<file path="src/rtl/addr_entry_issue.sv">
// Pops address entries from the FIFO, issues them on a req/ack memory port and returns
// in-order tagged responses; one-cycle pop-to-request latency, pops gated by ack and credit.
module addr_entry_issue #(
   parameter int ADDR_WIDTH      = 32,
   parameter int ID_WIDTH        = 3,
   parameter int MAX_OUTSTANDING = 4,
   localparam int CNT_W = $clog2(MAX_OUTSTANDING + 1),
   localparam int PTR_W = (MAX_OUTSTANDING > 1) ? $clog2(MAX_OUTSTANDING) : 1
) (
   input  logic                  clk,
   input  logic                  rst,
   input  logic                  fifo_valid,
   input  logic [ADDR_WIDTH-1:0] fifo_addr,
   input  logic [ID_WIDTH-1:0]   fifo_id,
   input  logic                  fifo_we,
   output logic                  fifo_pop,
   output logic                  mem_req,
   output logic [ADDR_WIDTH-1:0] mem_addr,
   output logic                  mem_we,
   input  logic                  mem_ack,
   input  logic                  mem_rvalid,
   output logic                  resp_valid,
   output logic [ID_WIDTH-1:0]   resp_id,
   output logic                  resp_we,
   output logic [CNT_W-1:0]      outstanding,
   output logic                  idle
);

   logic                  stg_vld_q, stg_vld_d;
   logic [ADDR_WIDTH-1:0] stg_addr_q, stg_addr_d;
   logic [ID_WIDTH-1:0]   stg_id_q, stg_id_d;
   logic                  stg_we_q, stg_we_d;
   logic [CNT_W-1:0]      cnt_q, cnt_d;
   logic [PTR_W-1:0]      wr_ptr_q, wr_ptr_d;
   logic [PTR_W-1:0]      rd_ptr_q, rd_ptr_d;
   logic [ID_WIDTH-1:0]   tq_id_q [MAX_OUTSTANDING];
   logic [ID_WIDTH-1:0]   tq_id_d [MAX_OUTSTANDING];
   logic                  tq_we_q [MAX_OUTSTANDING];
   logic                  tq_we_d [MAX_OUTSTANDING];
   logic                  credit_ok;
   logic                  push;

   // Explicit wrap so non-power-of-two depths stay in range.
   function automatic logic [PTR_W-1:0] next_ptr(input logic [PTR_W-1:0] p);
      if (p == PTR_W'(MAX_OUTSTANDING - 1)) return '0;
      return p + PTR_W'(1);
   endfunction

   always_comb begin
      // The held request counts against credit; a same-cycle response does not.
      credit_ok = ({1'b0, cnt_q} + (CNT_W+1)'(stg_vld_q)) < (CNT_W+1)'(MAX_OUTSTANDING);
      fifo_pop  = fifo_valid & (~stg_vld_q | mem_ack) & credit_ok;
      push      = stg_vld_q & mem_ack;

      stg_vld_d  = stg_vld_q;
      stg_addr_d = stg_addr_q;
      stg_id_d   = stg_id_q;
      stg_we_d   = stg_we_q;
      if (fifo_pop) begin
         stg_vld_d  = 1'b1;
         stg_addr_d = fifo_addr;
         stg_id_d   = fifo_id;
         stg_we_d   = fifo_we;
      end else if (mem_ack) begin
         stg_vld_d = 1'b0;
      end

      cnt_d = cnt_q;
      case ({push, mem_rvalid})
         2'b10:   cnt_d = cnt_q + CNT_W'(1);
         2'b01:   cnt_d = cnt_q - CNT_W'(1);
         default: cnt_d = cnt_q;
      endcase

      wr_ptr_d = push       ? next_ptr(wr_ptr_q) : wr_ptr_q;
      rd_ptr_d = mem_rvalid ? next_ptr(rd_ptr_q) : rd_ptr_q;

      tq_id_d = tq_id_q;
      tq_we_d = tq_we_q;
      if (push) begin
         tq_id_d[wr_ptr_q] = stg_id_q;
         tq_we_d[wr_ptr_q] = stg_we_q;
      end
   end

   always_ff @(posedge clk) begin
      if (rst) begin
         stg_vld_q <= 1'b0;
         cnt_q     <= '0;
         wr_ptr_q  <= '0;
         rd_ptr_q  <= '0;
      end else begin
         stg_vld_q <= stg_vld_d;
         cnt_q     <= cnt_d;
         wr_ptr_q  <= wr_ptr_d;
         rd_ptr_q  <= rd_ptr_d;
      end
   end

   always_ff @(posedge clk) begin
      stg_addr_q <= stg_addr_d;
      stg_id_q   <= stg_id_d;
      stg_we_q   <= stg_we_d;
      tq_id_q    <= tq_id_d;
      tq_we_q    <= tq_we_d;
   end

   assign mem_req     = stg_vld_q;
   assign mem_addr    = stg_addr_q;
   assign mem_we      = stg_we_q;
   assign resp_valid  = mem_rvalid;
   assign resp_id     = tq_id_q[rd_ptr_q];
   assign resp_we     = tq_we_q[rd_ptr_q];
   assign outstanding = cnt_q;
   assign idle        = ~fifo_valid & ~stg_vld_q & (cnt_q == '0);

   logic                  stall_q;
   logic [ADDR_WIDTH-1:0] prev_addr_q;
   logic [ID_WIDTH-1:0]   prev_id_q;
   logic                  prev_we_q;

   always_ff @(posedge clk) begin
      stall_q     <= ~rst & stg_vld_q & ~mem_ack;
      prev_addr_q <= stg_addr_q;
      prev_id_q   <= stg_id_q;
      prev_we_q   <= stg_we_q;
      if (rst) begin
         assert (mem_rvalid !== 1'b1) else $error("mem_rvalid during reset");
      end else begin
         assert (!(mem_ack && !stg_vld_q)) else $error("mem_ack without mem_req");
         assert (!(mem_rvalid && cnt_q == '0)) else $error("mem_rvalid with nothing outstanding");
         assert (!(fifo_pop && !fifo_valid)) else $error("fifo_pop while fifo empty");
         if (stall_q) begin
            assert (stg_vld_q && stg_addr_q == prev_addr_q && stg_id_q == prev_id_q
                    && stg_we_q == prev_we_q)
               else $error("request fields changed while stalled");
         end
      end
   end

endmodule

</file>
<file path="config.mk">
export PLATFORM = asap7
export DESIGN_NAME = addr_entry_issue
export DESIGN_NICKNAME = d
export VERILOG_FILES = /design/src/rtl/addr_entry_issue.sv
export SDC_FILE = /design/constraint.sdc
export NUM_CORES = 1
export LEC_CHECK = 0
export ABC_AREA = 1
export BUFFER_PORTS_ARGS = -buffer_cell BUFx2_ASAP7_75t_R
export CORE_MARGIN = 0.5
export CORE_UTILIZATION = 50
export CORNER = TC
export CTS_CLUSTER_SIZE = 12
export DETAILED_ROUTE_END_ITERATION = 6
export GPL_ROUTABILITY_DRIVEN = 0
export GPL_TIMING_DRIVEN = 0
export PLACE_DENSITY = 0.79
export SLEW_MARGIN = 20
export SYNTH_ARGS = -nofsm -noshare
export SYNTH_HDL_FRONTEND = slang
export SYNTH_SLANG_ARGS = --single-unit
</file>
<file path="constraint.sdc">
# times in ps, capacitances in fF
create_clock -name clk -period 280 [get_ports clk]
set_input_delay 14 -clock clk [delete_from_list [all_inputs] [get_ports clk]]
set_output_delay 14 -clock clk [all_outputs]
set_load 2 [all_outputs]
</file>
Word level (Yosys, flattened, before mapping)

Index checks and enable logic that the tools add are counted.

Flip-flop bits (word level): 60
Latch bits: 0
Bits in writable memories: 0
ROM bits: 0
Bits of input ports: 41
Output and inout port bits: 44
Word-level logic and storage cells: 63
Memories kept: 0

Add/subtract/negate cells: 5
Multipliers: 0
Divide/modulo/power cells: 0
Magnitude comparators: 4
Equal/unequal tests: 4
Shift-type cells: 0
Muxes and demuxes: 21
Bitwise gates (word level): 10
Reduce and logical (&&, ||, !) cells: 4

Operator list:

| cell                | number |
|---|---|
| $bwmux 12           | 1 |
| $mux 3              | 3 |
| $mux 2              | 4 |
| $mux 1              | 7 |
| $bmux 3 s2          | 1 |
| $demux 3 s2         | 1 |
| $eq 2x2->1 const B  | 3 |
| $ge 3x3->1 const B  | 2 |
| $not 2->3           | 2 |
| $pmux 3 s2          | 1 |
| $and 1x1->1         | 5 |
| $add 2x1->2 const B | 2 |
| $add 3x1->4         | 1 |
| $bwmux 4            | 1 |
| $lt 4x3->1 const B  | 1 |
| $reduce_bool 2->1   | 2 |
| $add 3x1->3 const B | 1 |
| $logic_not 3->1     | 1 |
| $lt 3x1->1 const B  | 1 |
| $sub 3x1->3 const B | 1 |
| $bmux 1 s2          | 1 |
| $demux 1 s2         | 1 |
| $eq 2x1->1 const B  | 1 |
| $not 1->1           | 2 |
| other kinds (2)     | 2 |

Longest topological paths before layout

Gate-level depths: netlist (run 1).

Depth after elaboration: 6
Gate-level depth with buffers: 9

Worst setup path after synthesis (run 1)

No wires, ideal clock.

Kind: register to register
Start point: register stg_vld_q, in the netlist mem_req
End point: register stg_addr_q[10], in the netlist mem_addr[10]
Setup time: 20.9 ps
Arrival time: 206.6 ps
Data required time: 259.1 ps
Slack: 52.5 ps
Stages on the path, launching flop included: 10
Path buffers: 2
Period minus slack after synthesis: 227.5 ps
Cell sequence: DFFHQNx1 > INVx4 > NAND2x2 > NAND2x2 > INVx2 > NAND2x2 > BUFx12f > BUFx12f > NOR2x2 > AOI21x1

Word-level cells in the longest chain between the ends: 4

Ends and longest elaborated chain:

| item                                                                | line | text |
|---|---|---|
| start, declared                                                     | 29   | `logic stg_vld_q, stg_vld_d;` |
| start signal, assigned                                              | 93   | `stg_vld_q <= stg_vld_d;` |
| parallel branches: the longest is 3 deep, another holds $add 3x1->4 | --   |  |
| $and 1x1->1 *                                                       | 52   | `fifo_pop = fifo_valid & (~stg_vld_q \| mem_ack) & credit_ok;` |
| end signal, assigned                                                | 101  | `stg_addr_q <= stg_addr_d;` |
| end, declared                                                       | 30   | `logic [ADDR_WIDTH-1:0] stg_addr_q, stg_addr_d;` |

Mark *: on every way between the ends.
A chain may end at the register's enable or synchronous reset.

Worst setup path after layout (run 1)

Start point: register rd_ptr_q[1]
End point: output resp_id[2]

Word-level cells in the longest chain between the ends: 4

Ends and longest elaborated chain:

| item                                       | line | text |
|---|---|---|
| start, declared                            | 35   | `logic [PTR_W-1:0] rd_ptr_q, rd_ptr_d;` |
| start signal, assigned                     | 96   | `rd_ptr_q <= rd_ptr_d;` |
| $not 2->3 (implied by the code)            | 112  | `assign resp_id = tq_id_q[rd_ptr_q];` |
| $bmux 3 s2                                 | 112  |  |
| $mux 3 (implied by the code) (2 in series) | 112  |  |
| end, declared                              | 23   | `output logic [ID_WIDTH-1:0] resp_id,` |

No other way between the ends. The select of a mux whose other input is x is not followed.

==> results of run 1 <==
==> cells in the final DEF, fill, tap and decap left out, types with 3 or more instances in the layout <==
| cell type | count |
|---|---|
| NOR2x1 | 36 |
| INVx1 | 46 |
| BUFx10 | 3 |
| NAND2x1 | 8 |
| DFFHQNx1 | 60 |
| BUFx3 | 12 |
| AOI21x1 | 40 |
| AO21x1 | 35 |
| BUFx2 | 194 |
| NOR2x2 | 22 |
| INVx2 | 4 |
| AND2x2 | 4 |
| AND3x1 | 4 |
| BUFx12f | 4 |
| NAND2x2 | 3 |
==> critical path, delay by kind of cell, from the launching register on <==
family,cells,cell delay (ps)
buffers and inverters,2,50
AOI/OAI and AO/OA,2,51
and+or+nand+nor,1,13
DFF,1,74
==> logic make-up (layout without fill, tap and decap cells) <==
family                 after synthesis  count (layout)  synth area share [%]
AO/OA/AOI/OAI                       79              79                 21.03
flip-flops                          60              60                 45.06
buffers and inverters               63             268                 10.44
XOR/XNOR                             3               3                 1.239
AND/OR/NAND/NOR                     81              81                 22.23
==> power by group through the flow <==
stage                     clock, mW  combinational [mW]  sequential, mW
final                         0.213               0.269           0.375
after global routing          0.221               0.280           0.378
after CTS                     0.212               0.258           0.374
after detailed placement          0               0.233           0.386
after global placement            0               0.231           0.385
after floorplan                   0               0.168           0.382
==> area by class of cell <==
class / instances / area share, %
buffer: 11 / 2.887
tap: 64 / 3.299
clock buffer: 14 / 3.222
timing repair buffer: 191 / 24.87
inverter: 51 / 4.124
clock inverter: 1 / 0.1289
multi-input combinational: 163 / 30.54
sequential: 60 / 30.93
==> sequential cells by signal (all words and copies together), names as in the netlist <==
register and cells:
mem_addr 32, tq_id_q 12, outstanding 3, mem_we 1, stg_id_q 3, mem_req 1, rd_ptr_q 2, tq_we_q 4
wr_ptr_q 2
==> through the flow <==
step | instance area, sq um | setup slack, ps | hold slack (ps) | total power, mW | instances
after global placement | 46.82 | 37.59 | 33.83 | 0.6164 | 434
after CTS | 55.30 | 7.053 | 0.02427 | 0.8446 | 539
final | 56.57 | 15.60 | 2.740 | 0.8567 | 555
after global routing | 56.57 | 4.470 | 0.5343 | 0.8792 | 555
after detailed placement | 46.82 | 37.15 | 33.68 | 0.6189 | 434
after floorplan | 38.83 | 52.54 | 8.709 | 0.5495 | 286
==> layer usage <==
metal  GRT usage (%)  routed length (microns)  up-vias
M6                 0                        0        0
M2             20.22                      291     1538
M5             3.754                       25        0
M4             4.200                       67       48
M7                 0                        0        -
M3             20.59                      401      161
M1                 -                        -     1286
==> what timing repair did <==
action	in CTS	in global routing
hold buffers	88	9
setup endpoints to repair	1	1
hold endpoints to repair	44	9
gates cloned	0	0
gates resized for setup	0	0
setup buffers	3	7
==> final timing paths <==
kind / from / endpoint / slack (ps) / cells after the start
worst max-delay path: rd_ptr_q[1] / resp_id[2] / 16 / 5
worst min-delay path: fifo_addr[28] / mem_addr[28] / 3 / 5
worst max register to register: outstanding[0] / mem_addr[16] / 33 / 9
worst min register to register: mem_addr[8] / mem_addr[8] / 51 / 1
==> impl_metrics.yaml, run 1 <==
clock_tree:
  cts.sinks: 60
  clockBufferDepth: 2
  h-tree-depth: 3
  numCtsBuffers: 9
  ctsRootBufferMaster: "BUFx2"
  path_clk_slew_ps: 33
  clk_latency_ps: 61
  cts_tree: "done"
sta:
  fin_crit_ps: 264.4
  hold_violations: 0
  fin_crit_sh_pct: 94.43
  skew_ps: 5.668
  tns_ps: 0
  slew_viol_final: 0
  setup_viol: 0
  maxSlewHeadroom_pct: 78.25
  fmax_mhz: 3782
  rsz0062_at_grt: "no"
  worst_slew_pin_slew_ps: 69.61
status:
  status: "finished clean"
final_layout:
  area_growth_pct: 45.70
  drive_gt1_share_pct: 52.34
  regArea_sq_um: 17.50
  final_nets: 528
  insertedDiodeCount: 0
  final_util_pct: 74.85
  multi_input_comb_area_sq_um: 17.28
  n_fill_cell: 354
critical_path:
  crit_slowest_cell: "DFFHQNx1"
  cp_cell_sequence: "INVx1 -> AO21x1 -> AO21x1 -> NAND2x1 -> BUFx2"
  path_class: "reg -> out"
  cp_max_fo: 6
  cp-end-kind: "primary output"
  critical-path-max-stage-delay_ps: 74
  critPathRequiredTime_ps: 266
  worst_path_most_repeated_cell: "AO21x1"
  crit_arrival_ps: 250
  crit_path_start_kind: "flip-flop"
logic_synthesis:
  synthTopCellsByArea: "DFFHQNx1 (45%), AOI21x1 (12%), NOR2x2 (8.3%), NOR2x1 (8.1%), AO21x1 (7.9%)"
  ys_async_sr_fraction_pct: 0
  synth_area_leader_cell: "DFFHQNx1"
  synth_commonest_cells: "DFFHQNx1 (60), INVx1 (46), AOI21x1 (40)"
  synth_flop_cell: "DFFHQNx1"
  synth_cells: 286
  synth.top_cell.area_share_pct: 45.06
  avgSynthCellArea_sq_um: 0.1358
  synth_warnings: 1
  synth-seq-area-share_pct: 45.06
  synthDistinctLibCells: 24
  synth-seq-cells: 60
  synth_most_common_cell: "DFFHQNx1"
  synth_nets: 327
  synth_area_sq_um: 38.83
global_route:
  grt.overflow.total: 0
  grt_max_degree: 20
  grt_use_total_pct: 10.03
  first_global_vias: 3038
  grt_pass1_wl_microns: 1257
routing:
  wl_microns: 784
  vias: 3033
  ant_nets: 0
  drc: 0
  drtIter0Drc: 39
  wire_per_inst_microns: 1.413
  first_pass_iters: 4
  vias_per_cell: 5.465
floorplanning:
  die_x_microns: 9.812
  initial_core_util_pct: 51.37
  ios: 85
  die_height_microns: 9.812
  die-area_sq_um: 96.28
  fp.coreArea_sq_um: 75.58
  rows: 32
power_and_ir_drop:
  p_per_area_nw_per_um2: 15140
  p_switching_mw: 0.2644
  p_leak_nw: 47.55
  p_int_mw: 0.5923
  seq_power_share_pct: 43.8
  peakVddDrop_uv: 5557
  share_comb_of_total_power_pct: 31.3
  pwr-share-clk_pct: 24.9
  power_switching_share_pct: 30.86
placement:
  portBuffers: 84
  dp_hpwl_microns: 461.4
job:
  max_cap_viol_count: 0
worst_hold_path:
  min_path_type: "in -> reg"
No activity file was read; power rests on OpenSTA's default activity.
==> run 2: changes to the inputs <==
- CORE_MARGIN: 0.5 -> 0.75
- CORE_UTILIZATION: 50 -> 48
- PLACE_DENSITY: 0.79 -> 0.8
- clock period: 280 -> 225 ps (I/O delays scaled with it)
==> run 2 against run 1 <==
- the flow now finishes with violations (negative setup slack)
- first-iteration DRC count fell by 41%
- setup slack worse by 58 ps
- flip-flop and latch count did not move
- total power rose by 31%
==> impl_metrics.yaml, run 2 (same netlist as run 1, synthesis figures left out) <==
final_layout:
  layout_commonest_cell: "BUFx2"
  largest_reg_flops: 32
  final_nets: 567
  layout.cells.non_filler: 597
  insertedDiodeCount: 0
  drive_gt1_share_pct: 56.50
  final_util_pct: 77.25
  n_fill_cell: 313
  final_cell_mix: "BUFx2 (201), DFFHQNx1 (60), INVx1 (44), AOI21x1 (40), NOR2x1 (36)"
  area_growth_pct: 58.92
critical_path:
  cp_max_fo: 7
  path_class: "reg -> reg"
  cp-end-kind: "flip-flop"
  crit_path_start_kind: "flip-flop"
  critPathRequiredTime_ps: 273
  crit_arrival_ps: 315
sta:
  rsz0062_at_grt: "yes"
  fin_ws_ps: -42.21
  hold_violations: 0
  skew_ps: 5.850
  tns_ps: -1252
  setup_viol: 43
  fin_crit_ps: 267.2
  fin_crit_sh_pct: 118.8
  worst_slew_pin_slew_ps: 56.29
  maxSlewHeadroom_pct: 82.41
  slew_viol_final: 0
  fmax_mhz: 3742
global_route:
  grt_pass1_wl_microns: 1341
  grt_use_total_pct: 9.575
  first_global_vias: 3214
  grt_max_degree: 11
  grt.overflow.total: 0
routing:
  ant_nets: 0
  drc: 0
  drtIter0Drc: 23
  vias: 3341
  vias_per_cell: 5.596
  wl_microns: 972
  first_pass_iters: 3
  wire_per_inst_microns: 1.628
floorplanning:
  die_x_microns: 10.49
  die-area_sq_um: 110.1
  die_height_microns: 10.49
  ios: 85
  initial_core_util_pct: 48.61
  rows: 33
  fp.coreArea_sq_um: 79.87
clock_tree:
  cts.sinks: 60
  numCtsBuffers: 9
  clk_latency_ps: 62
  path_clk_slew_ps: 30
  clockBufferDepth: 2
  cts_tree: "done"
  h-tree-depth: 3
  ctsRootBufferMaster: "BUFx2"
power_and_ir_drop:
  peakVddDrop_uv: 5652
  p_per_area_nw_per_um2: 18140
  p_leak_nw: 54.79
status:
  violations: "negative setup slack"
  status: "finished, violations left"
job:
  max_cap_viol_count: 0
placement:
  dp.cells: 436
  dp_hpwl_microns: 483
  portBuffers: 84
worst_hold_path:
  min_path_type: "in -> reg"
run 2: where the power goes:
group | internal [mW] | switching [mW] | leakage [nW]
clock | 0.143 | 0.118 | 2.36
sequential | 0.417 | 0.0513 | 13.6
combinational | 0.211 | 0.179 | 38.9
run 2: final timing paths:
kind	startpoint	to	slack, ps	cells after the start
worst max-delay path	outstanding[1]	mem_addr[15]	-42	10
worst min-delay path	mem_rvalid	rd_ptr_q[1]	6	4
worst max register to register	outstanding[1]	mem_addr[15]	-42	10
worst min register to register	stg_id_q[2]	stg_id_q[2]	51	1
run 2: stage by stage:
step	instance area (sq um)	worst slack (ps)	hold WS (ps)	power, mW
3_3_place_gp	46.87	-14.98	31.78	0.7682
6_report	61.70	-42.21	5.853	1.119
2_1_floorplan	38.83	-2.456	5.959	0.6838
5_1_grt	61.70	-48.87	3.661	1.148
3_5_place_dp	46.87	-14.81	31.32	0.7714
4_1_cts	58.35	-40.17	-2.206	1.073
run 2: repair_timing:
action,in CTS,in global routing
gates cloned,1,5
setup endpoints to repair,45,56
gates resized for setup,20,26
hold buffers,101,12
pin swaps,6,10
setup buffers,17,11
endpoints found under the hold margin,44,12
run 2: routing by layer:
metal  track usage, %  wire length (microns)  up-vias
M7                  0                      0        -
M6                  0                      0        0
M5              4.213                     40        0
M4              4.226                     78       55
M3              20.91                    527      180
M2              17.28                    325     1740
M1                  -                      -     1366
run 2: layout make-up:
| cell class | count | area [sq um] | area share [%] |
|---|---|---|---|
| timing repair buffer | 228 | 18.28 | 29.63 |
| multi-input combinational | 164 | 17.54 | 28.43 |
| inverter | 51 | 2.377 | 3.852 |
| clock inverter | 1 | 0.07290 | 0.1181 |
| buffer | 12 | 2.202 | 3.568 |
| tap | 66 | 1.925 | 3.119 |
| clock buffer | 15 | 1.808 | 2.930 |
| sequential | 60 | 17.50 | 28.36 |
run 2: critical path: stages (launching register included):
cell and delay (ps):
DFFHQNx1 63, NOR2x1 21, AND2x2 24, INVx2 9, NAND2x2 16, BUFx12f 20
BUFx3 20, BUFx12f 22, BUFx12f 21, NOR2x1 12, AOI21x1 19
==> run 3: changes to the inputs <==
==> constraint.sdc (replaced) <==
# times in ps, capacitances in fF
create_clock -name clk -period 225 [get_ports clk]
set_input_delay 45 -clock clk [delete_from_list [all_inputs] [get_ports clk]]
set_output_delay 45 -clock clk [all_outputs]
set_load 2 [all_outputs]
==> run 3 against run 2 <==
- the flow still finishes with violations (negative setup slack)
- critical path depth fell by 2
- die area did not move
- wire length fell by 22%
- first-iteration DRC count rose by 65%
- hold slack improved by 3.9 ps
- global-route usage fell by 1.2 points
- clock skew fell by 0.54 ps
- cell count fell by 11%
- via count fell by 14%
- critical endpoint is now fifo_pop
- largest power group unchanged
==> impl_metrics.yaml, run 3 (same netlist as run 1, synthesis figures left out) <==
floorplanning:
  initial_core_util_pct: 48.61
  die_x_microns: 10.49
  ios: 85
  die-area_sq_um: 110.1
  rows: 33
  die_height_microns: 10.49
  fp.coreArea_sq_um: 79.87
clock_tree:
  numCtsBuffers: 9
  path_clk_slew_ps: 32
  cts.sinks: 60
  clockBufferDepth: 2
  h-tree-depth: 3
  ctsRootBufferMaster: "BUFx2"
  clk_latency_ps: 61
  cts_tree: "done"
final_layout:
  layout.cells.non_filler: 529
  stdcell_area_sq_um: 56.75
  final_util_pct: 71.05
  n_fill_cell: 373
  regArea_sq_um: 17.50
  layout_commonest_cell: "BUFx2"
  area_growth_pct: 46.15
  insertedDiodeCount: 0
  multi_input_comb_area_sq_um: 17.60
  largest_reg_flops: 32
  final_nets: 499
  drive_gt1_share_pct: 50.97
  final_cell_mix: "BUFx2 (123), DFFHQNx1 (60), INVx1 (41), AOI21x1 (40)"
placement:
  portBuffers: 84
  dp_hpwl_microns: 483.1
  dp.cells: 436
  dpl_cell_area_sq_um: 47.05
critical_path:
  critPathRequiredTime_ps: 180
  path_buf_inv: 6
  path_class: "reg -> out"
  crit_path_start_kind: "flip-flop"
  critPathTopFamily: "buffers and inverters"
  critical-path-max-stage-delay_ps: 69
  rr_endpoint: "mem_addr[8]"
  worst-r2r-cell-count: 11
  cp-end-kind: "primary output"
  crit_slowest_cell: "DFFHQNx1"
  r2r_start: "mem_req"
  cp_max_fo: 4
  crit_arrival_ps: 252
  cp_cell_sequence: "INVx4 -> AND2x2 -> INVx2 -> NAND2x2 -> BUFx12f -> BUFx12f -> INVx4 -> BUFx6f"
  rrSetupSlack_ps: -44
sta:
  fin_crit_sh_pct: 132.0
  fin_crit_ps: 296.9
  hold_violations: 0
  fmax_mhz: 3368
  worst_slew_pin_slew_ps: 57.37
  setup_viol: 46
  maxSlewHeadroom_pct: 82.07
  skew_ps: 5.312
  rsz0062_at_grt: "yes"
  fin_ws_ps: -71.93
  slew_viol_final: 0
  holdWs_ps: 9.713
global_route:
  first_global_vias: 2940
  grt_use_total_pct: 8.423
  grt.overflow.total: 0
  grt_pass1_wl_microns: 1197
  grt_max_degree: 11
status:
  status: "finished, violations left"
  violations: "negative setup slack"
routing:
  drtIter0Drc: 38
  drc: 0
  vias: 2882
  wl_m2_microns: 274
  first_pass_iters: 2
  wl_m3_microns: 369
  ant_nets: 0
  wl_microns: 755
  vias_per_cell: 5.448
  wire_per_inst_microns: 1.427
  dr_wl_m4_microns: 76
worst_hold_path:
  min_path_type: "in -> reg"
  hold_end: "mem_req"
  hold_path_startpoint: "rst"
  min_path_cells: 3
power_and_ir_drop:
  total_power_mw: 1.037
  p_leak_nw: 50.61
  peakVddDrop_uv: 4614
  p_per_area_nw_per_um2: 18280
job:
  max_cap_viol_count: 0
run 3: changes by cell type in the layout (fill, tap and decap cells not counted):
| cell | previous run | this run |
|---|---|---|
| BUFx12f | 11 | 9 |
| BUFx4f | 2 | 4 |
| NOR2x1 | 36 | 35 |
| BUFx3 | 32 | 34 |
| BUFx6f | 6 | 14 |
| INVx4 | 1 | 3 |
| BUFx2 | 201 | 123 |
| INVx3 | 2 | 5 |
| BUFx24 | 1 | 0 |
| BUFx10 | 2 | 1 |
| NOR2x2 | 23 | 24 |
| INVx1 | 44 | 41 |
run 3: cell type report:
type	instances	share of cell area [%]
Inverter	51	4.394
Buffer	12	3.880
Tap cell	66	3.392
Sequential cell	60	30.83
Timing Repair Buffer	160	24.05
Clock buffer	13	2.055
Clock inverter	3	0.3854
Multi-Input combinational cell	164	31.01
run 3: how the worst max path moves through the flow:
stage / cells past startpoint / endpoint / start
finish: 8 / fifo_pop / mem_req
global placement: 9 / fifo_pop / mem_req
global route: 8 / fifo_pop / mem_req
CTS: 9 / fifo_pop / mem_req
detailed placement: 9 / fifo_pop / mem_req
floorplan: 8 / fifo_pop / mem_req
run 3: worst min-delay path: stages:
cell and delay (ps):
BUFx2 13, BUFx2 21, AOI21x1 9
run 3: per-layer routing:
metal  global-route usage, %  vias up
M7                         0        -
M4                     4.373       52
M6                         0        0
M5                     3.868        2
M3                     16.78      154
M1                         -     1230
M2                     16.38     1444
run 3: metrics by stage:
stage	setup slack, ps	setup TNS (ps)
floorplan	-10.88	-103.4
global placement	-34.54	-327.8
detailed placement	-34.38	-372.0
CTS	-75.82	-1486
global route	-86.24	-2018
finish	-71.93	-1569
run 3: report_power, final:
part           internal [mW]  switching, mW  leakage (nW)
Sequential             0.417         0.0477          13.6
Combinational          0.202          0.171          35.6
Clock                 0.0841          0.115          1.49
run 3: what timing repair did:
| action | in CTS | in global routing |
|---|---|---|
| setup endpoints to repair | 46 | 60 |
| hold endpoints to repair | 37 | 1 |
| hold buffers | 36 | 1 |
| resized for setup | 27 | 29 |
| pin swaps | 8 | 3 |
| setup buffers | 17 | 20 |
| gates cloned | 1 | 5 |
